[config.mk]
export PLATFORM = ihp-sg13g2
export DESIGN_NAME = mem1port_arbiter
export DESIGN_NICKNAME = d
export VERILOG_FILES = /design/src/rtl/mem1port_arbiter.sv
export SDC_FILE = /design/constraint.sdc
export NUM_CORES = 1
export LEC_CHECK = 0
export BUFFER_PORTS_ARGS = -buffer_cell sg13g2_buf_2
export CAP_MARGIN = 15
export CORE_UTILIZATION = 38
export DETAILED_ROUTE_END_ITERATION = 6
export PLACE_DENSITY = 0.95
export SKIP_LAST_GASP = 1
export SLEW_MARGIN = 30
export SYNTH_ARGS = -nofsm -noshare
export SYNTH_HDL_FRONTEND = slang
export SYNTH_SLANG_ARGS = --single-unit
[constraint.sdc]
create_clock -name clk -period 3.3 [get_ports clk]
set_input_delay 0.33 -clock clk [delete_from_list [all_inputs] [get_ports clk]]
set_output_delay 0.33 -clock clk [all_outputs]
set_load 0.05 [all_outputs]
[src/rtl/mem1port_arbiter.sv]
`default_nettype none
// ============================================================================
//  Module      : mem1port_arbiter
//  Description : Two-port (instruction / data) arbiter in front of a single-
//                port synchronous memory with a fixed 1-cycle read latency.
//                Grant is combinational. Read responses are routed back by a
//                one-deep tag pipeline. A saturating counter records the
//                number of cycles in which both ports request.
//  Revision    : 1.0 - initial release
// ============================================================================
module mem1port_arbiter #(
    parameter int FIXED_PRIO = 0,
    parameter int CNTW       = 16
) (
    input  logic            clk,
    input  logic            reset,

    input  logic            i_req,
    input  logic [31:2]     i_addr,
    output logic            i_ack,
    output logic            i_rresp,
    output logic [31:0]     i_rdata,

    input  logic            d_req,
    input  logic            d_we,
    input  logic [31:2]     d_addr,
    input  logic [31:0]     d_wdata,
    input  logic [3:0]      d_wstrb,
    output logic            d_ack,
    output logic            d_rresp,
    output logic [31:0]     d_rdata,

    output logic            mem_ready,
    output logic            mem_we,
    output logic [31:2]     mem_addr,
    output logic [31:0]     mem_wdata,
    output logic [3:0]      mem_wstrb,
    input  logic            mem_rresp,
    input  logic [31:0]     mem_rdata,

    input  logic            cnt_clr,
    output logic [CNTW-1:0] conflict_cnt
);

    // Port identifiers used for the last-grant register and the response tag.
    localparam logic c_port_i = 1'b0;
    localparam logic c_port_d = 1'b1;

    logic            r_last_grant;  // port granted most recently
    logic            r_pending;     // a read was issued last cycle
    logic            r_tag;         // owner of that read
    logic [CNTW-1:0] r_cnt;

    logic            w_gnt_i;
    logic            w_gnt_d;
    logic            w_conflict;
    logic            w_read_issued;

    assign w_conflict = i_req & d_req;

    // Grant selection: D either always wins a conflict, or wins only when I
    // was the most recently served port. A lone requester always wins.
    generate
        if (FIXED_PRIO != 0) begin : g_fixed_prio
            assign w_gnt_d = d_req;
        end else begin : g_round_robin
            assign w_gnt_d = d_req & (~i_req | (r_last_grant == c_port_i));
        end
    endgenerate

    assign w_gnt_i = i_req & ~w_gnt_d;

    assign i_ack     = w_gnt_i;
    assign d_ack     = w_gnt_d;
    assign mem_ready = i_req | d_req;

    // A read goes out on any I grant, or on a D grant that is not a write.
    assign w_read_issued = w_gnt_i | (w_gnt_d & ~d_we);

    // Memory request mux; D-side write fields are only forwarded on a D
    // grant so they are don't-care whenever d_req is low.
    always_comb begin
        mem_we    = 1'b0;
        mem_addr  = '0;
        mem_wdata = '0;
        mem_wstrb = 4'b0000;
        if (w_gnt_i) begin
            mem_addr = i_addr;
        end else if (w_gnt_d) begin
            mem_we    = d_we;
            mem_addr  = d_addr;
            mem_wdata = d_wdata;
            mem_wstrb = d_wstrb;
        end
    end

    // Remember who was served last; only meaningful for round-robin. Reset
    // value of D makes I win the first conflict.
    always_ff @(posedge clk or posedge reset) begin
        if (reset) begin
            r_last_grant <= c_port_d;
        end else if (w_gnt_i) begin
            r_last_grant <= c_port_i;
        end else if (w_gnt_d) begin
            r_last_grant <= c_port_d;
        end
    end

    // One-deep response pipeline: the memory answers exactly one cycle after
    // a read, so a single pending/tag pair per cycle sustains back-to-back
    // reads. Reset drops any read in flight.
    always_ff @(posedge clk or posedge reset) begin
        if (reset) begin
            r_pending <= 1'b0;
            r_tag     <= c_port_i;
        end else begin
            r_pending <= w_read_issued;
            if (w_read_issued) begin
                r_tag <= w_gnt_d;
            end
        end
    end

    // Route the returning read data to its owner.
    assign i_rresp = mem_rresp & r_pending & (r_tag == c_port_i);
    assign d_rresp = mem_rresp & r_pending & (r_tag == c_port_d);
    assign i_rdata = mem_rdata;
    assign d_rdata = mem_rdata;

    // Saturating conflict counter; clear has priority over increment.
    always_ff @(posedge clk or posedge reset) begin
        if (reset) begin
            r_cnt <= '0;
        end else if (cnt_clr) begin
            r_cnt <= '0;
        end else if (w_conflict && (r_cnt != {CNTW{1'b1}})) begin
            r_cnt <= r_cnt + CNTW'(1);
        end
    end

    assign conflict_cnt = r_cnt;

endmodule
`default_nettype wire

=== Yosys cells after proc, flatten, opt, wreduce, memory -nomap -nowiden ===
Cells that the tools add are included.

* Bits of input ports: 135
* Bits in registers: 19
* Output and inout bits: 152
* Logic and storage cells: 36

* $add $sub $neg: 1
* Bitwise gates (word level): 15
* Reduce and logical (&&, ||, !) cells: 3
* Equality and inequality tests: 1
* Multiplexer cells: 12

{| class="wikitable"
|+ Operators with widths
! kind !! count
|-
| $mux W32 || 2
|-
| $mux W30 || 2
|-
| $mux W16 || 2
|-
| $add A16 B1 Y16 const B || 1
|-
| $ne A16 B16 Y1 const B || 1
|-
| $mux W4 || 2
|-
| $and A1 B1 Y1 || 7
|-
| $not A1 Y1 || 5
|-
| $mux W1 || 4
|-
| $reduce_bool A2 Y1 || 2
|-
| $or A1 B1 Y1 || 3
|-
| $logic_and A1 B1 Y1 || 1
|}

=== Longest topological paths before layout ===
Gate-level depths: netlist of run 1.

* Word-level depth: 6
* Mapped depth: 8

=== Worst setup path before layout of run 1 ===
No wires, ideal clock.

* Path kind: input to output
* Start point: input port i_req
* End point: output port i_ack
* Data arrival time: 1.346 ns
* Cell stages on the path: 7
* Buffers on the path: 3
* Path slack: 1.624 ns
* Cells stage by stage: buf_2 nand2b_1 nand2_1 buf_1 inv_1 buf_1 nor2_1

* Longest elaborated chain between the ends: 5

{| class="wikitable"
|+ Ends and longest elaborated chain
! what !! line !! RTL
|-
| from (decl) || 18 || <nowiki>input logic i_req,</nowiki>
|-
| $not A1 Y1 || 67 || <nowiki>assign w_gnt_d = d_req & (~i_req | (r_last_grant == c_port_i));</nowiki>
|-
| $or A1 B1 Y1 || 67 ||
|-
| $and A1 B1 Y1 || 67 ||
|-
| via d_ack || 29 || <nowiki>output logic d_ack,</nowiki>
|-
| $not A1 Y1 || 71 || <nowiki>assign w_gnt_i = i_req & ~w_gnt_d;</nowiki>
|-
| $and A1 B1 Y1 || 71 ||
|-
| to (decl) || 20 || <nowiki>output logic i_ack,</nowiki>
|}

The timed path passes the listed nets, and every way through them passes these cells.

=== Final worst setup path of run 1 ===
* Start point: register r_last_grant
* End point: output port mem_addr[21] in the netlist's numbering

* Longest elaborated chain between the ends: 6
* Elaborated cells between the ends (all ways): 7
* Those cells by class: mux (2); bitwise (5)

{| class="wikitable"
|+ Ends and longest elaborated chain
! what !! line !! RTL
|-
| from (decl) || 49 || <nowiki>logic r_last_grant;</nowiki>
|-
| from (signal assigned) || 101 || <nowiki>r_last_grant <= c_port_d;</nowiki>
|-
| from (signal assigned) || 103 || <nowiki>r_last_grant <= c_port_i;</nowiki>
|-
| from (signal assigned) || 105 || <nowiki>r_last_grant <= c_port_d;</nowiki>
|-
| $not A1 Y1 * || 67 ||
|-
| $or A1 B1 Y1 * || 67 ||
|-
| $and A1 B1 Y1 * || 67 ||
|-
| $not A1 Y1 || 71 ||
|-
| $and A1 B1 Y1 || 71 ||
|-
| $mux W30 * || 87 || <nowiki>if (w_gnt_i) begin</nowiki>
|-
| to (decl) || 35 || <nowiki>output logic [31:2] mem_addr,</nowiki>
|}

Every way passes the cells marked *; elsewhere a longest branch is shown, timed or not.

==> metrics.txt, run 1 <==
max-fanout violation count 0; RePlAce Congestion 0.6220; critical path, cell by cell nand2b_1 -> nand2_1 -> buf_1 -> buf_1 -> buf_1 -> buf_1 -> nand3_1 -> o21ai_1 -> buf_2; Slew Viols, Final 0; largest net degree at the start of global routing 9; Worst Max-Slew Pin Slew 354.7 ps; well tap count 0; post-route setup TNS 0 ps; fin nets 603; Rel. slew slack 85.85%; IO buf count 190; Die Ht 131.2 um; Synth Warn # 1; multi-input logic area 1773 sq um; die area 17210 sq um; Mapped Cells 327; Synth area leaders dfrbpq_1, buf_1, and2_1, nand3_1, o21ai_1; syn_nets 462; FF+latch count, synth 19; startpoint types register; vias 2618; clock buffer depth 2; clk sinks 19; Setup crit end kind output port; Clock transition at path regs 40 ps; final setup violating endpoints 0; sequential share of the synthesized area 26.47%; first-pass GRT wire length 18100 um; fin area 4910 sq um; share of layout cells above drive strength 1 42.40%; critical path arrival 1600 ps; final hold vios 0; ys flop type dfrbpq_1; initial antenna violation count 0; outcome finished clean; CTS tree built; Buf+Inv Stages, Crit Path 5; peak supply drop 1.576 mV; DP HPWL 10970 um; clk_skew 5.946 ps; Sequential Area 930.8 sq um; WP data required 2970 ps; cell taking the most area after synthesis dfrbpq_1; share of the synthesized area in the top cell type 26.47%; post_cts resized 0; pre-CTS setup slack 1369 ps; most frequent CP cell buf_1; Post-Syn Area 3516 sq um; drt wl/cell 26.37 um; hold crit path type in2reg; CP delay by family, top buffers and inverters; Area Overhead vs Synth 39.63%; Final Cycle Share 58.62%; maxcap violations 0; core area 9027 sq um; # DRC 0; critical path class reg2out; Via density 5.606; Mapped Avg Cell Area 10.75 sq um; final worst setup slack 1366 ps; Root Driver buf_4; Metal4 Wirelength 462 um; Num CTS Buffers 5; worst skew pair latency 190 ps; hold-fix buffers at CTS 0; slowest cell delay on critical path 180 ps; CP max FO 8; wirelength, routed 12310 um; Final ANT Viol Nets 0; Metal3 WL post-DR 5382 um; Fmax 517.0 MHz; postcts setup bufs 0; Yosys cell types 24; RSZ-0062 raised after global routing no; gr ovfl total 0; initial DRC count 213; post-route minimum period 1934 ps; first drt pass iteration count 4; slowest CP cell dfrbpq_1; Tot GR Track Use 9.356%; row count 25; Ports 287; CTS H-Tree Depth 2; pwr/cell area 143.2 nW/um^2; Fill cells 529; vias in the first global route 2599; n_diodes 0; Final Util 54.39%; initial core utilization 38.95%; chip width 131.2 um; placed cell area 4832 sq um; Leakage 0.2902 uW; Metal2 WL 6449 um
synthesized netlist by cell type, drive strengths merged, types with 2 or more instances:
master   n
and4     4
a21oi   16
o21ai   37
nand4    4
nor2     9
nand2    6
dfrbpq  19
and3     4
nor4     4
inv     41
nand3   39
nor3    11
and2    43
buf     81
mux2     2
area by class of cell:
| cell class | instances | share of cell area [%] |
|---|---|---|
| Sequential cell | 19 | 18.96 |
| Clock inverter | 1 | 0.1109 |
| Multi-Input combinational cell | 186 | 36.10 |
| Timing Repair Buffer | 215 | 38.80 |
| Inverter | 41 | 4.545 |
| Clock buffer | 5 | 1.478 |
stage by stage:
stage	hold WS, ps	std cells	total power [uW]
6_report	300.6	467	703.2
3_3_place_gp	293.7	461	594.1
5_1_grt	308.4	467	732.5
3_5_place_dp	305.1	461	600.7
4_1_cts	300.9	467	705.1
2_1_floorplan	273.2	327	576.2
kinds of logic after synthesis:
group | Yosys count | synth area share (%)
compound gates | 54 | 14.09
xor+xnor | 1 | 0.4128
buf+inv | 122 | 23.12
flops | 19 | 26.47
mux | 2 | 1.032
simple gates | 129 | 34.88
cell usage in the layout (no fill, tap or decap), drive strengths merged:
cell type	instances
or4	1
nor2	9
nand3	39
nor3	11
a221oi	1
and3	4
buf	220
or3	1
or2	1
xnor2	1
and2	43
nor4	4
mux2	2
nand4	4
a21oi	16
nor2b	1
nand2b	1
dfrbpq	19
and4	4
inv	42
o21ai	37
nand2	6
report_power, final:
part           switching, uW  internal [uW]  total (uW)
sequential              2.77            317         320
clock                   48.6           56.5         105
combinational            186           92.4         278
routing by layer:
metal,part of all wire [%],vias up,GRT usage (%)
Metal1,-,1302,-
Metal2,52,1201,23.78
Metal3,44,111,14.52
Metal4,3.8,4,0.3566
Metal5,0.15,-,0
registers in the layout, indices dropped and copies added (netlist names):
name / cells
r_tag: 1
conflict_cnt: 16
r_last_grant: 1
r_pending: 1
final timing paths:
kind | startpoint | endpoint | cells after the start | slack (ps)
max | r_last_grant | mem_addr[21] | 9 | 1370
min | d_we | r_tag | 2 | 300
max reg2reg | conflict_cnt[10] | conflict_cnt[13] | 4 | 1980
min reg2reg | r_last_grant | r_last_grant | 2 | 310
max in group asynchronous | reset | conflict_cnt[10] | 3 | 2550
min in group asynchronous | reset | r_pending | 2 | 460
Power figures use the tool's default switching activity.
==> run 2: changes to the inputs <==
CORE_UTILIZATION = 35   (was 38)
PLACE_DENSITY = 0.92   (was 0.95)
clock period = 2 ns   (was 3.3 ns; I/O delays follow)
==> run 2 against run 1 <==
  * Sequential share of layout area barely moved
  * Largest power group unchanged
  * Die area rose by 6.2%
  * Routed wire length rose by 1.7%
  * Worst setup slack got worse by 1000 ps
  * Count of clock-buffer cells in the layout did not move
  * Utilization fell by 4.4 points
  * Register-to-register slack got worse by 1300 ps
  * First-iteration DRC count fell by 29%
  * Global-route usage fell by 0.52 points
  * Final area barely moved
  * Clock skew fell by 0.62 ps
  * Via count fell by 5.3%
==> metrics.txt, run 2 (synthesis gave the netlist of run 1 again) <==
outcome finished clean; vias 2480; gr ovfl total 0; critical path, cell by cell nand2b_1 -> nand2_1 -> inv_1 -> buf_1 -> buf_1 -> and2_1 -> buf_2; final setup violating endpoints 0; initial DRC count 151; IO buf count 190; RSZ-0062 raised after global routing no; Logic pwr share 39.4%; Num CTS Buffers 5; Root Driver buf_4; most frequent CP cell buf_1; hold-fix buffers at CTS 0; core area 9812 sq um; drt wl/cell 26.87 um; worst skew pair latency 180 ps; WP data required 1800 ps; critical path class reg2out; post_cts resized 0; initial antenna violation count 0; slowest CP cell dfrbpq_1; postcts setup bufs 0; net load switching power 397.4 uW; Final Cycle Share 81.59%; Leakage 0.3357 uW; hold crit path type in2reg; largest net degree at the start of global routing 9; well tap count 0; fin nets 602; max reg flops 16; share of layout cells above drive strength 1 42.92%; maxcap violations 0; n_diodes 0; clock buffer depth 2; CTS tree built; Tot GR Track Use 8.838%; final hold vios 0; commonest cells after routing, fill and taps aside buf_2, and2_1, inv_1; sequential power share 45.2%; Rel. slew slack 86.24%; DP HPWL 11060 um; slowest cell delay on critical path 180 ps; wirelength, routed 12520 um; final std cells w/o fill 466; row count 26; first-pass GRT wire length 17680 um; critical path arrival 1430 ps; Ports 287; Cell Int Power 768.8 uW; CP max FO 8; Setup crit end kind output port; pwr/cell area 237.8 nW/um^2; Clock power frac 15.4%; peak supply drop 2.677 mV; Die Ht 135.2 um; Sw Share 34.06%; Area Overhead vs Synth 39.53%; Worst Max-Slew Pin Slew 345.1 ps; Fmax 612.8 MHz; Final ANT Viol Nets 0; vias in the first global route 2400; placed cells 460; clk sinks 19; max-fanout violation count 0; Sequential Area 930.8 sq um; die area 18290 sq um; Fill cells 602; CP delay by family, top buffers and inverters; first drt pass iteration count 4; Buf+Inv Stages, Crit Path 4; Clock transition at path regs 40 ps; post-route minimum period 1632 ps; RePlAce Congestion 0.6125; most common cell after layout, fill and taps aside buf_2; clk_skew 5.322 ps; Slew Viols, Final 0; CTS H-Tree Depth 2; startpoint types register; Via density 5.322; multi-input logic area 1773 sq um; post-route setup TNS 0 ps; # DRC 0; initial core utilization 35.84%; chip width 135.2 um
==> run 2: cell count changes in the layout (fill, tap and decap cells not counted), sizes merged <==
cell / delta
buf: -1
==> run 2: per-layer routing <==
metal	routed length [um]	GRT usage, %	vias to the layer above
Metal1	-	-	1302
Metal2	6895	24.05	1097
Metal3	5205	12.25	81
Metal5	0	0	-
Metal4	419	0.5172	0
==> run 2: layout make-up <==
type	count	area share (%)
Multi-Input combinational cell	186	36.13
Sequential cell	19	18.97
Inverter	41	4.549
Timing Repair Buffer	214	38.76
Clock inverter	1	0.1109
Clock buffer	5	1.479
==> run 2: power groups by stage <==
stage                     Sequential, uW  Combinational [uW]  Clock [uW]
after floorplan                      535                 415           0
after global placement               534                 448           0
after detailed placement             534                 459           0
after CTS                            528                 460         185
after global routing                 528                 485         201
final                                527                 459         180
==> run 2: stage by stage <==
stage / instance area [sq um] / total power, uW / hold WS, ps / utilization [%] / setup slack [ps]
3_3_place_gp: 4828 / 982.0 / 296.2 / 49.20 / 598.5
3_5_place_dp: 4828 / 992.4 / 293.2 / 49.20 / 506.9
5_1_grt: 4906 / 1215 / 163.3 / 50.00 / 221.2
4_1_cts: 4906 / 1173 / 164.8 / 50.00 / 353.8
6_report: 4906 / 1167 / 168.2 / 50.00 / 368.2
2_1_floorplan: 3516 / 950.7 / 258.7 / - / 584.2
==> run 2: final timing paths <==
check / from / to / slack (ps) / depth (start not counted)
min in group asynchronous: reset / conflict_cnt[0] / 340 / 2
hold reg to reg: r_last_grant / r_last_grant / 300 / 2
hold / removal: d_we / r_tag / 170 / 2
setup / recovery: r_last_grant / mem_wstrb[0] / 370 / 7
max in group asynchronous: reset / conflict_cnt[10] / 1370 / 3
setup reg to reg: conflict_cnt[7] / conflict_cnt[13] / 680 / 4
==> run 2: worst reg2reg max path: stages (launching register included) <==
cell      delay (ps)
dfrbpq_1         240
nand4_1          330
nor4_2           310
nand3_1          130
a221oi_1         170
==> run 3: changes to the inputs <==
CORE_UTILIZATION = 32   (was 35)
PLACE_DENSITY = 0.88   (was 0.92)
clock period = 1.5 ns   (was 2 ns; I/O delays follow)
==> run 3 against run 2 <==
  * Combinational power increased by 36%
  * Routed wire length is 1.1% lower
  * Clock skew decreased by 0.59 ps
  * Cell count increased by 1.1%
  * Sequential power grew 34%
  * Non-clock buffer count increased by 5
  * Count of clock-buffer cells in the layout did not move
  * Worst setup slack worse by 230 ps
  * Highest routed layer unchanged
  * Largest cell class unchanged
  * Final area up 1.3%
==> metrics.txt, run 3 (synthesis gave the netlist of run 1 again) <==
DP HPWL 11000 um; final setup violating endpoints 0; Clock power frac 15.1%; Num CTS Buffers 5; final std cells w/o fill 471; Top Metal Used Metal4; hold crit path type in2reg; critical path arrival 1210 ps; critical path class reg2out; startpoint types register; Root Driver buf_4; post-route minimum period 1360 ps; pwr/cell area 314.4 nW/um^2; vias in the first global route 2656; IO buf count 190; placed cell area 4883 sq um; most common cell after layout, fill and taps aside buf_2; CTS tree built; Rel. slew slack 87.17%; final hold vios 0; maxcap violations 0; RSZ-0062 raised after global routing yes; CTS H-Tree Depth 2; slowest cell delay on critical path 180 ps; Sw Share 33.83%; core area 10630 sq um; Area Overhead vs Synth 41.38%; max-fanout violation count 0; max reg flops 16; n_diodes 0; critical path, cell by cell nand2b_1 -> nand2_1 -> inv_1 -> buf_2 -> buf_1 -> and2_1 -> buf_2; Metal3 WL post-DR 5362 um; FF-to-FF End conflict_cnt[9]; Die Ht 139.8 um; Fmax 735.1 MHz; clk sinks 19; clock buffer depth 2; net load switching power 528.9 uW; Setup crit end kind output port; multi-input logic area 1773 sq um; slowest CP cell dfrbpq_1; first-pass GRT wire length 18060 um; initial antenna violation count 0; Fill cells 658; worst skew pair latency 190 ps; largest net degree at the start of global routing 9; # DRC 0; Via density 5.537; Final ANT Viol Nets 0; sequential power share 45.0%; peak supply drop 2.341 mV; Worst Max-Slew Pin Slew 321.7 ps; fin area 4971 sq um; Leakage 0.3843 uW; Clock transition at path regs 40 ps; fin nets 607; Metal4 Wirelength 390 um; Metal2 WL 6625 um; well tap count 0; chip width 139.8 um; Final Cycle Share 90.69%; Sequential Area 930.8 sq um; Logic pwr share 39.9%; most frequent CP cell buf_2; Cell Int Power 1034 uW; FF-to-FF Start conflict_cnt[4]; die area 19550 sq um; wirelength, routed 12380 um; drt wl/cell 26.28 um; Tot GR Track Use 8.160%; FF-to-FF setup slack 230 ps; postcts setup bufs 0; gr ovfl total 0; CP startpoint r_last_grant; initial core utilization 33.08%; WP data required 1350 ps; vias 2608; initial DRC count 183; clk_skew 4.731 ps; commonest cells after routing, fill and taps aside buf_2, and2_1, inv_1; row count 27; cells on worst reg2reg path 4; Final Util 46.77%; first drt pass iteration count 4; share of layout cells above drive strength 1 42.89%; post-route setup TNS 0 ps; outcome finished clean; placed cells 465; CP max FO 8; CP Capture Point mem_wstrb[0]; Slew Viols, Final 0; RePlAce Congestion 0.5883; Ports 287
-- run 3: changes by cell type in the layout (fill, tap and decap cells not counted) --
cell | before | now
buf_8 | 0 | 1
buf_4 | 5 | 7
buf_2 | 192 | 191
buf_1 | 22 | 25
-- run 3: through the flow --
step	hold slack (ps)	setup WS (ps)	total power [uW]
4_1_cts	119.9	77.63	1567
3_3_place_gp	295.0	278.2	1325
2_1_floorplan	208.7	180.9	1268
3_5_place_dp	297.2	232.6	1334
5_1_grt	117.3	14.04	1621
6_report	118.8	139.6	1563
-- run 3: final cells by class --
type | count | area share, %
multi-input combinational | 186 | 35.66
inverter | 41 | 4.489
sequential | 19 | 18.72
clock buffer | 5 | 1.460
timing repair buffer | 219 | 39.56
clock inverter | 1 | 0.1095
-- run 3: timing repair --
item / CTS / global route
hold endpoints to repair: 0 / 0
endpoints found under the setup margin: 0 / 2
resized for setup: 0 / 2
hold buffers: 0 / 0
-- run 3: critical path, delay by kind of cell (launching register included) --
family / cells / cell delay, ps
AND/OR/NAND/NOR: 3 / 280
flip-flops: 1 / 180
buffers and inverters: 4 / 560
-- run 3: worst min path at each step --
stage	from	endpoint	slack [ps]	cells past startpoint
4_1_cts	d_we	r_tag	120	2
3_3_place_gp	r_last_grant	r_last_grant	290	2
3_5_place_dp	r_last_grant	r_last_grant	300	2
5_1_grt	d_we	r_tag	120	2
2_1_floorplan	cnt_clr	conflict_cnt[0]	210	1
6_report	d_we	r_tag	120	2
-- run 3: power by group through the flow --
stage | combinational (uW) | sequential, uW | clock, uW
floorplan | 554 | 714 | 0
global placement | 614 | 711 | 0
detailed placement | 622 | 712 | 0
CTS | 624 | 704 | 240
global route | 659 | 704 | 259
finish | 624 | 704 | 235
-- run 3: layer usage --
layer	vias up	GRT usage, %
Metal2	1213	20.61
Metal1	1312	-
Metal4	0	0.5724
Metal5	-	0
Metal3	83	12.51
